==> config.mk <==
export PLATFORM = ihp-sg13g2
export DESIGN_NAME = axi4_lite_reg_slave_flat
export DESIGN_NICKNAME = d
export VERILOG_FILES = /design/src/rtl/axi4_lite_reg_slave_if.sv /design/src/rtl/axi4_lite_reg_slave.sv /design/src/flat_wrapper.sv
export SDC_FILE = /design/constraint.sdc
export NUM_CORES = 1
export LEC_CHECK = 0
export ABC_CLOCK_PERIOD_IN_PS = 4150
export BUFFER_PORTS_ARGS = -buffer_cell sg13g2_buf_2
export CAP_MARGIN = 20
export CORE_MARGIN = 22
export CORE_UTILIZATION = 35
export CTS_BUF_LIST = sg13g2_buf_16
export DETAILED_ROUTE_END_ITERATION = 6
export GPL_TIMING_DRIVEN = 0
export PLACE_DENSITY_LB_ADDON = 0.1
export SETUP_SLACK_MARGIN = 0.1
export SYNTH_ARGS = -nofsm -noshare
export SYNTH_HDL_FRONTEND = slang
export SYNTH_SLANG_ARGS = --single-unit
==> constraint.sdc <==
create_clock -name aclk -period 4.15 [get_ports aclk]
set_input_delay 0.83 -clock aclk [delete_from_list [all_inputs] [get_ports aclk]]
set_output_delay 0.83 -clock aclk [all_outputs]
set_load 0.01 [all_outputs]
==> src/rtl/axi4_lite_reg_slave_if.sv <==
// +--------------------------------------------------------------------+
// | axi4_lite_reg_slave_if                                             |
// | AXI4-Lite bus bundle with master and slave views.                  |
// | Rev 1.0                                                            |
// +--------------------------------------------------------------------+
`default_nettype none

interface axi4_lite_reg_slave_if #(
   parameter int DATA_BYTES = 4,
   parameter int ADDR_BYTES = 1
) ();
   logic                      awvalid;
   logic                      awready;
   logic [ADDR_BYTES*8-1:0]   awaddr;
   logic [2:0]                awprot;
   logic                      wvalid;
   logic                      wready;
   logic [DATA_BYTES*8-1:0]   wdata;
   logic [DATA_BYTES-1:0]     wstrb;
   logic                      bvalid;
   logic                      bready;
   logic [1:0]                bresp;
   logic                      arvalid;
   logic                      arready;
   logic [ADDR_BYTES*8-1:0]   araddr;
   logic [2:0]                arprot;
   logic                      rvalid;
   logic                      rready;
   logic [DATA_BYTES*8-1:0]   rdata;
   logic [1:0]                rresp;

   modport master (
      output awvalid, awaddr, awprot, wvalid, wdata, wstrb, bready,
             arvalid, araddr, arprot, rready,
      input  awready, wready, bvalid, bresp, arready, rvalid, rdata, rresp
   );

   modport slave (
      input  awvalid, awaddr, awprot, wvalid, wdata, wstrb, bready,
             arvalid, araddr, arprot, rready,
      output awready, wready, bvalid, bresp, arready, rvalid, rdata, rresp
   );
endinterface

`default_nettype wire

==> src/rtl/axi4_lite_reg_slave.sv <==
// +--------------------------------------------------------------------+
// | axi4_lite_reg_slave                                                |
// | AXI4-Lite register bank with byte strobes and flat register export.|
// | Rev 1.0                                                            |
// +--------------------------------------------------------------------+
`default_nettype none

module axi4_lite_reg_slave #(
   parameter int DATA_BYTES = 4,
   parameter int ADDR_BYTES = 1,
   parameter int NUM_REGS   = 16
) (
   input  wire logic                                aclk,
   input  wire logic                                areset,
   axi4_lite_reg_slave_if.slave                     s_axi,
   output logic [NUM_REGS*DATA_BYTES*8-1:0]         regs_out,
   output logic [NUM_REGS-1:0]                      wr_pulse
);

   localparam int c_DW  = DATA_BYTES * 8;
   localparam int c_AW  = ADDR_BYTES * 8;
   localparam int c_LSB = $clog2(DATA_BYTES);
   localparam int c_IW  = c_AW - c_LSB;
   localparam logic [c_IW-1:0] c_LAST   = c_IW'(NUM_REGS - 1);
   localparam logic [1:0]      c_OKAY   = 2'b00;
   localparam logic [1:0]      c_SLVERR = 2'b10;

   localparam logic [0:0] c_W_IDLE = 1'b0;
   localparam logic [0:0] c_W_RESP = 1'b1;
   localparam logic [0:0] c_R_IDLE = 1'b0;
   localparam logic [0:0] c_R_DATA = 1'b1;

   logic [0:0]              r_wstate, w_wnext;
   logic [0:0]              r_rstate, w_rnext;
   logic                    r_aw_hold, r_w_hold;
   logic [c_AW-1:0]         r_awaddr_h;
   logic [c_DW-1:0]         r_wdata_h;
   logic [DATA_BYTES-1:0]   r_wstrb_h;
   logic [1:0]              r_bresp;
   logic [c_DW-1:0]         r_rdata;
   logic [1:0]              r_rresp;
   logic [NUM_REGS-1:0]     r_wr_pulse;
   logic [c_DW-1:0]         r_regs [NUM_REGS];

   logic                    w_awready, w_wready, w_bvalid;
   logic                    w_arready, w_rvalid;
   logic                    w_aw_hs, w_w_hs, w_ar_hs;
   logic                    w_have_aw, w_have_w, w_commit;
   logic [c_AW-1:0]         w_waddr;
   logic [c_DW-1:0]         w_wdata;
   logic [DATA_BYTES-1:0]   w_wstrb;
   logic [c_IW-1:0]         w_widx, w_ridx;
   logic                    w_wok, w_rok;
   logic [c_DW-1:0]         w_rsel;
   logic                    w_unused_ok;

   // AW and W are captured independently; live beats bypass the hold registers.
   assign w_aw_hs   = s_axi.awvalid & w_awready;
   assign w_w_hs    = s_axi.wvalid  & w_wready;
   assign w_have_aw = r_aw_hold | w_aw_hs;
   assign w_have_w  = r_w_hold  | w_w_hs;
   assign w_commit  = (r_wstate == c_W_IDLE) & !areset & w_have_aw & w_have_w;
   assign w_waddr   = r_aw_hold ? r_awaddr_h : s_axi.awaddr;
   assign w_wdata   = r_w_hold  ? r_wdata_h  : s_axi.wdata;
   assign w_wstrb   = r_w_hold  ? r_wstrb_h  : s_axi.wstrb;
   assign w_widx    = w_waddr[c_AW-1:c_LSB];
   assign w_wok     = (w_widx <= c_LAST);

   assign w_ar_hs   = s_axi.arvalid & w_arready;
   assign w_ridx    = s_axi.araddr[c_AW-1:c_LSB];
   assign w_rok     = (w_ridx <= c_LAST);

   // ---------------- write FSM ----------------
   always_ff @(posedge aclk) begin
      if (areset) r_wstate <= c_W_IDLE;
      else        r_wstate <= w_wnext;
   end

   always_comb begin
      w_wnext = r_wstate;
      case (r_wstate)
         c_W_IDLE: if (w_commit)     w_wnext = c_W_RESP;
         c_W_RESP: if (s_axi.bready) w_wnext = c_W_IDLE;
         default:                    w_wnext = c_W_IDLE;
      endcase
   end

   always_comb begin
      w_awready = 1'b0;
      w_wready  = 1'b0;
      w_bvalid  = 1'b0;
      if (!areset) begin
         case (r_wstate)
            c_W_IDLE: begin
               w_awready = !r_aw_hold;
               w_wready  = !r_w_hold;
            end
            c_W_RESP: w_bvalid = 1'b1;
            default: ;
         endcase
      end
   end

   always_ff @(posedge aclk) begin
      if (areset) begin
         r_aw_hold  <= 1'b0;
         r_w_hold   <= 1'b0;
         r_awaddr_h <= '0;
         r_wdata_h  <= '0;
         r_wstrb_h  <= '0;
         r_bresp    <= c_OKAY;
         r_wr_pulse <= '0;
      end else begin
         r_wr_pulse <= '0;
         if (w_commit) begin
            r_aw_hold <= 1'b0;
            r_w_hold  <= 1'b0;
            r_bresp   <= w_wok ? c_OKAY : c_SLVERR;
            for (int i = 0; i < NUM_REGS; i++) begin
               if (w_widx == c_IW'(i)) r_wr_pulse[i] <= 1'b1;
            end
         end else begin
            if (w_aw_hs) begin
               r_aw_hold  <= 1'b1;
               r_awaddr_h <= s_axi.awaddr;
            end
            if (w_w_hs) begin
               r_w_hold  <= 1'b1;
               r_wdata_h <= s_axi.wdata;
               r_wstrb_h <= s_axi.wstrb;
            end
         end
      end
   end

   // Out-of-range indices match no register, so such writes change nothing.
   always_ff @(posedge aclk) begin
      if (areset) begin
         for (int i = 0; i < NUM_REGS; i++) r_regs[i] <= '0;
      end else if (w_commit) begin
         for (int i = 0; i < NUM_REGS; i++) begin
            if (w_widx == c_IW'(i)) begin
               for (int k = 0; k < DATA_BYTES; k++) begin
                  if (w_wstrb[k]) r_regs[i][k*8 +: 8] <= w_wdata[k*8 +: 8];
               end
            end
         end
      end
   end

   // ---------------- read FSM ----------------
   always_ff @(posedge aclk) begin
      if (areset) r_rstate <= c_R_IDLE;
      else        r_rstate <= w_rnext;
   end

   always_comb begin
      w_rnext = r_rstate;
      case (r_rstate)
         c_R_IDLE: if (w_ar_hs)      w_rnext = c_R_DATA;
         c_R_DATA: if (s_axi.rready) w_rnext = c_R_IDLE;
         default:                    w_rnext = c_R_IDLE;
      endcase
   end

   always_comb begin
      w_arready = 1'b0;
      w_rvalid  = 1'b0;
      if (!areset) begin
         case (r_rstate)
            c_R_IDLE: w_arready = 1'b1;
            c_R_DATA: w_rvalid  = 1'b1;
            default: ;
         endcase
      end
   end

   always_comb begin
      w_rsel = '0;
      for (int i = 0; i < NUM_REGS; i++) begin
         if (w_ridx == c_IW'(i)) w_rsel = r_regs[i];
      end
   end

   // Sampling the pre-edge array gives read-before-write on a same-edge collision.
   always_ff @(posedge aclk) begin
      if (areset) begin
         r_rdata <= '0;
         r_rresp <= c_OKAY;
      end else if (w_ar_hs) begin
         r_rdata <= w_rsel;
         r_rresp <= w_rok ? c_OKAY : c_SLVERR;
      end
   end

   // ---------------- outputs ----------------
   assign s_axi.awready = w_awready;
   assign s_axi.wready  = w_wready;
   assign s_axi.bvalid  = w_bvalid;
   assign s_axi.bresp   = r_bresp;
   assign s_axi.arready = w_arready;
   assign s_axi.rvalid  = w_rvalid;
   assign s_axi.rdata   = r_rdata;
   assign s_axi.rresp   = r_rresp;
   assign wr_pulse      = r_wr_pulse;

   generate
      for (genvar g = 0; g < NUM_REGS; g++) begin : g_flat
         assign regs_out[g*c_DW +: c_DW] = r_regs[g];
      end
   endgenerate

   assign w_unused_ok = ^{s_axi.awprot, s_axi.arprot, r_awaddr_h, s_axi.awaddr, s_axi.araddr};

endmodule

`default_nettype wire

==> src/flat_wrapper.sv <==
// flat-port wrapper written by rule: the top's interface ports become plain ports
module axi4_lite_reg_slave_flat 
#(
   parameter int DATA_BYTES = 4,
   parameter int ADDR_BYTES = 1,
   parameter int NUM_REGS   = 16
)
  (aclk, areset, regs_out, wr_pulse, s_axi_awvalid, s_axi_awaddr, s_axi_awprot, s_axi_wvalid, s_axi_wdata, s_axi_wstrb, s_axi_bready, s_axi_arvalid, s_axi_araddr, s_axi_arprot, s_axi_rready, s_axi_awready, s_axi_wready, s_axi_bvalid, s_axi_bresp, s_axi_arready, s_axi_rvalid, s_axi_rdata, s_axi_rresp);
  axi4_lite_reg_slave_if #(.DATA_BYTES(DATA_BYTES), .ADDR_BYTES(ADDR_BYTES)) s_axi_i ();
  input  wire logic aclk;
  input  wire logic areset;
  output logic [NUM_REGS*DATA_BYTES*8-1:0] regs_out;
  output logic [NUM_REGS-1:0] wr_pulse;
  input wire logic [$bits(s_axi_i.awvalid)-1:0] s_axi_awvalid;
  input wire logic [$bits(s_axi_i.awaddr)-1:0] s_axi_awaddr;
  input wire logic [$bits(s_axi_i.awprot)-1:0] s_axi_awprot;
  input wire logic [$bits(s_axi_i.wvalid)-1:0] s_axi_wvalid;
  input wire logic [$bits(s_axi_i.wdata)-1:0] s_axi_wdata;
  input wire logic [$bits(s_axi_i.wstrb)-1:0] s_axi_wstrb;
  input wire logic [$bits(s_axi_i.bready)-1:0] s_axi_bready;
  input wire logic [$bits(s_axi_i.arvalid)-1:0] s_axi_arvalid;
  input wire logic [$bits(s_axi_i.araddr)-1:0] s_axi_araddr;
  input wire logic [$bits(s_axi_i.arprot)-1:0] s_axi_arprot;
  input wire logic [$bits(s_axi_i.rready)-1:0] s_axi_rready;
  output wire logic [$bits(s_axi_i.awready)-1:0] s_axi_awready;
  output wire logic [$bits(s_axi_i.wready)-1:0] s_axi_wready;
  output wire logic [$bits(s_axi_i.bvalid)-1:0] s_axi_bvalid;
  output wire logic [$bits(s_axi_i.bresp)-1:0] s_axi_bresp;
  output wire logic [$bits(s_axi_i.arready)-1:0] s_axi_arready;
  output wire logic [$bits(s_axi_i.rvalid)-1:0] s_axi_rvalid;
  output wire logic [$bits(s_axi_i.rdata)-1:0] s_axi_rdata;
  output wire logic [$bits(s_axi_i.rresp)-1:0] s_axi_rresp;
  assign s_axi_i.awvalid = s_axi_awvalid;
  assign s_axi_i.awaddr = s_axi_awaddr;
  assign s_axi_i.awprot = s_axi_awprot;
  assign s_axi_i.wvalid = s_axi_wvalid;
  assign s_axi_i.wdata = s_axi_wdata;
  assign s_axi_i.wstrb = s_axi_wstrb;
  assign s_axi_i.bready = s_axi_bready;
  assign s_axi_i.arvalid = s_axi_arvalid;
  assign s_axi_i.araddr = s_axi_araddr;
  assign s_axi_i.arprot = s_axi_arprot;
  assign s_axi_i.rready = s_axi_rready;
  assign s_axi_awready = s_axi_i.awready;
  assign s_axi_wready = s_axi_i.wready;
  assign s_axi_bvalid = s_axi_i.bvalid;
  assign s_axi_bresp = s_axi_i.bresp;
  assign s_axi_arready = s_axi_i.arready;
  assign s_axi_rvalid = s_axi_i.rvalid;
  assign s_axi_rdata = s_axi_i.rdata;
  assign s_axi_rresp = s_axi_i.rresp;
  axi4_lite_reg_slave #(.DATA_BYTES(DATA_BYTES), .ADDR_BYTES(ADDR_BYTES), .NUM_REGS(NUM_REGS)) u_core (.aclk(aclk), .areset(areset), .s_axi(s_axi_i), .regs_out(regs_out), .wr_pulse(wr_pulse));
endmodule
==> metrics.txt <==
1st-iter DRT viols=3,152; CTS sink cnt=608; # Taps=0; required time of the critical path=4.35 ns; Min Hold Slack=0.294 ns; main combinational cell family by area after synthesis=simple AND/OR/NAND/NOR gates; vias in the first global route=28,200; Relative slew margins=51.8%; Synth Register Bits=608; Pins Over Slew Limit=0; Synth area leader=dfrbpq_1; Worst setup EP type=flip-flop; post-route cell area=0.0725 sq mm; routed wl Metal4=21,800 um; total gr overflow=0; Synth area leaders=dfrbpq_1 (53%), mux2_1 (15%), nor2b_1 (6.3%); largest net degree at the start of global routing=17; routed vias/inst=6.62; failing checks=max-fanout violations; Max H-tree Level=4; Hold Vio Cnt, Final=0; CTS Buf Count=93; initial antenna violation count=10; post-synthesis mux area share=15.6%; Clock Skew=0.00999 ns; Synth Warn #=1; CTS tree=built; IO Port Bufs=617; Mapped Area=0.0566 sq mm; Tightest Pin Transition=1.21 ns; Final nets=4,603; top cell type's share of synthesized area=52.6%; maxcap violations=0; WP data arrival=4.30 ns; P per Cell Area=198 mW/mm^2; max-fanout violation count=1; VDD IR max=0.00422 V; die width=446 um; Syn Inst Count=3,019; Finished Core Util=45.0%; Die Ht=446 um; routability cong.=0.542; routed len/inst=58.9 um; wl on Metal2=118,000 um; period utilization=98.8%; FP Rows=106; DRC errors left=0; Fmax=244 MHz; starting density of the core=35.2%; # IOs=634; drt pass-1 iters=5; Critical Path Start Type=input pin; Vias=30,100; TNS Setup=0 ns; share of cells above drive strength 1=19.8%; Detail Route Antenna Nets=0; Crit Path Category=in -> reg; RSZ-0062 raised after global routing=false; sequential area share after synthesis=52.6%; Hold Buf Count CTS=0; Final min period=4.10 ns; Total GRT Usage=16.9%; root buffer cell=buf_16; clk buf depth=3; CORE AREA=0.161 sq mm; P&R area growth vs syn=28.0%; Yosys cell types=35; status=finished with violations; postcts setup bufs=0; Total Power=14.3 mW; xor/xnor share of the synthesized area=0%; Avg Cell Area, Syn=18.8 sq um; Routed WL=267,000 um; Die ar.=0.199 sq mm; HPWL Detailed=217,000 um; Hold WC Path Type=reg -> reg; # setup viols final=0; Static Leak=5910 nW; Critical Path Fanout Max=8; global-route wire length before repair=333,000 um; Metal3 wire len=126,000 um; Post-DP Area=0.0681 sq mm; complex-gate fraction of the synthesized area=5.53%; Worst-path clk slew=0.03 ns; post-synthesis simple-gate area fraction=20.1%; worst-skew pair later-pin latency=0.35 ns
## path summary, 6_finish.rpt
kind | slack [ns] | cells after the start | from | to
min | 0.29 | 2 | u_core.r_wdata_h[19] | u_core.r_wdata_h[19]
max | 0.05 | 14 | areset | u_core.s_axi.rdata[21]
max reg2reg | 1.02 | 11 | u_core.r_rstate | u_core.s_axi.rdata[21]
min reg2reg | 0.29 | 2 | u_core.r_wdata_h[19] | u_core.r_wdata_h[19]
## cell usage after synthesis
cell,instances
nor4_1,27
or2_1,3
buf_8,28
nand2b_1,23
a221oi_1,7
nand2_2,20
nor4_2,10
and3_1,8
inv_1,19
nand3b_1,6
and4_1,55
nor2b_1,396
nand3_1,22
a21oi_1,78
a22oi_1,199
nor3_2,4
nand2_1,139
o21ai_1,11
buf_16,2
mux4_1,8
nor2_2,1
buf_1,213
a21o_1,5
dfrbpq_1,608
nor2_1,287
tielo,1
buf_4,10
buf_2,107
nor3_1,148
tiehi,1
nand4_1,27
and2_1,54
or2_2,1
mux2_1,469
or4_1,22
## stage by stage
stage	cells	setup WS [ns]
finish	4543	0.0510
detailed placement	4443	-0.709
global placement	4244	0.953
floorplan	3627	1.97
CTS	4540	0.136
global route	4540	0.158
## cell usage in the layout, fill, tap and decap left out, drive strengths merged, types with 55 or more instances in the layout
| cell | n |
|---|---|
| nor2b | 396 |
| a21oi | 78 |
| nor3 | 152 |
| a22oi | 199 |
| mux2 | 469 |
| and4 | 55 |
| nor2 | 288 |
| buf | 1273 |
| tiehi | 608 |
| nand2 | 159 |
| dfrbpq | 608 |
## sequential cells by signal, summed over array words and instances (netlist names)
| signal | count |
|---|---|
| u_core.r_awaddr_h | 6 |
| u_core.s_axi.rresp | 1 |
| u_core.r_wstrb_h | 4 |
| u_core.r_regs | 512 |
| u_core.r_wstate | 1 |
| u_core.r_aw_hold | 1 |
| u_core.s_axi.rdata | 32 |
| u_core.r_rstate | 1 |
| u_core.r_w_hold | 1 |
| u_core.wr_pulse | 16 |
| u_core.r_wdata_h | 32 |
| u_core.s_axi.bresp | 1 |
## cells by family after synthesis
logic type / count (synthesis)
muxes: 477
buffers and inverters: 379
DFF: 608
AOI/OAI and AO/OA: 300
other: 2
and+or+nand+nor: 1253
## report_power, final
part | internal, mW | switching [mW]
sequential | 8.01 | 0.0289
combinational | 0.236 | 0.705
clock | 3.40 | 1.94
## cell type report
| cell class | instances | area, sq um |
|---|---|---|
| antenna | 3 | 16.3 |
| buffer | 360 | 3410 |
| clock buffer | 97 | 4400 |
| fill | 9749 | 88500 |
| inverter | 19 | 103 |
| multi-input combinational | 2030 | 23300 |
| sequential | 608 | 29800 |
| tie | 610 | 4430 |
| timing repair buffer | 816 | 7050 |
## layer usage
layer / GRT usage, % / part of all wire (%) / vias up
Metal1: - / - / 13300
Metal2: 37.4 / 44 / 14900
Metal3: 28.9 / 47 / 1761
Metal4: 1.87 / 8.2 / 121
Metal5: 0.185 / 0.75 / -
## critical path, cell delays in order
cell,delay (ns)
buf_2,0.07
buf_4,0.11
buf_1,0.35
nor2_1,0.19
nand2_1,0.08
buf_2,0.18
buf_2,0.31
buf_2,0.27
buf_2,0.32
buf_2,0.25
buf_1,0.42
buf_1,0.39
buf_2,0.35
a22oi_1,0.12
## timing repair
action,in CTS,in global routing
hold endpoints to repair,0,0
setup endpoints to repair,16,16
gates resized for setup,2,1
(Power assumes the default switching activity.)
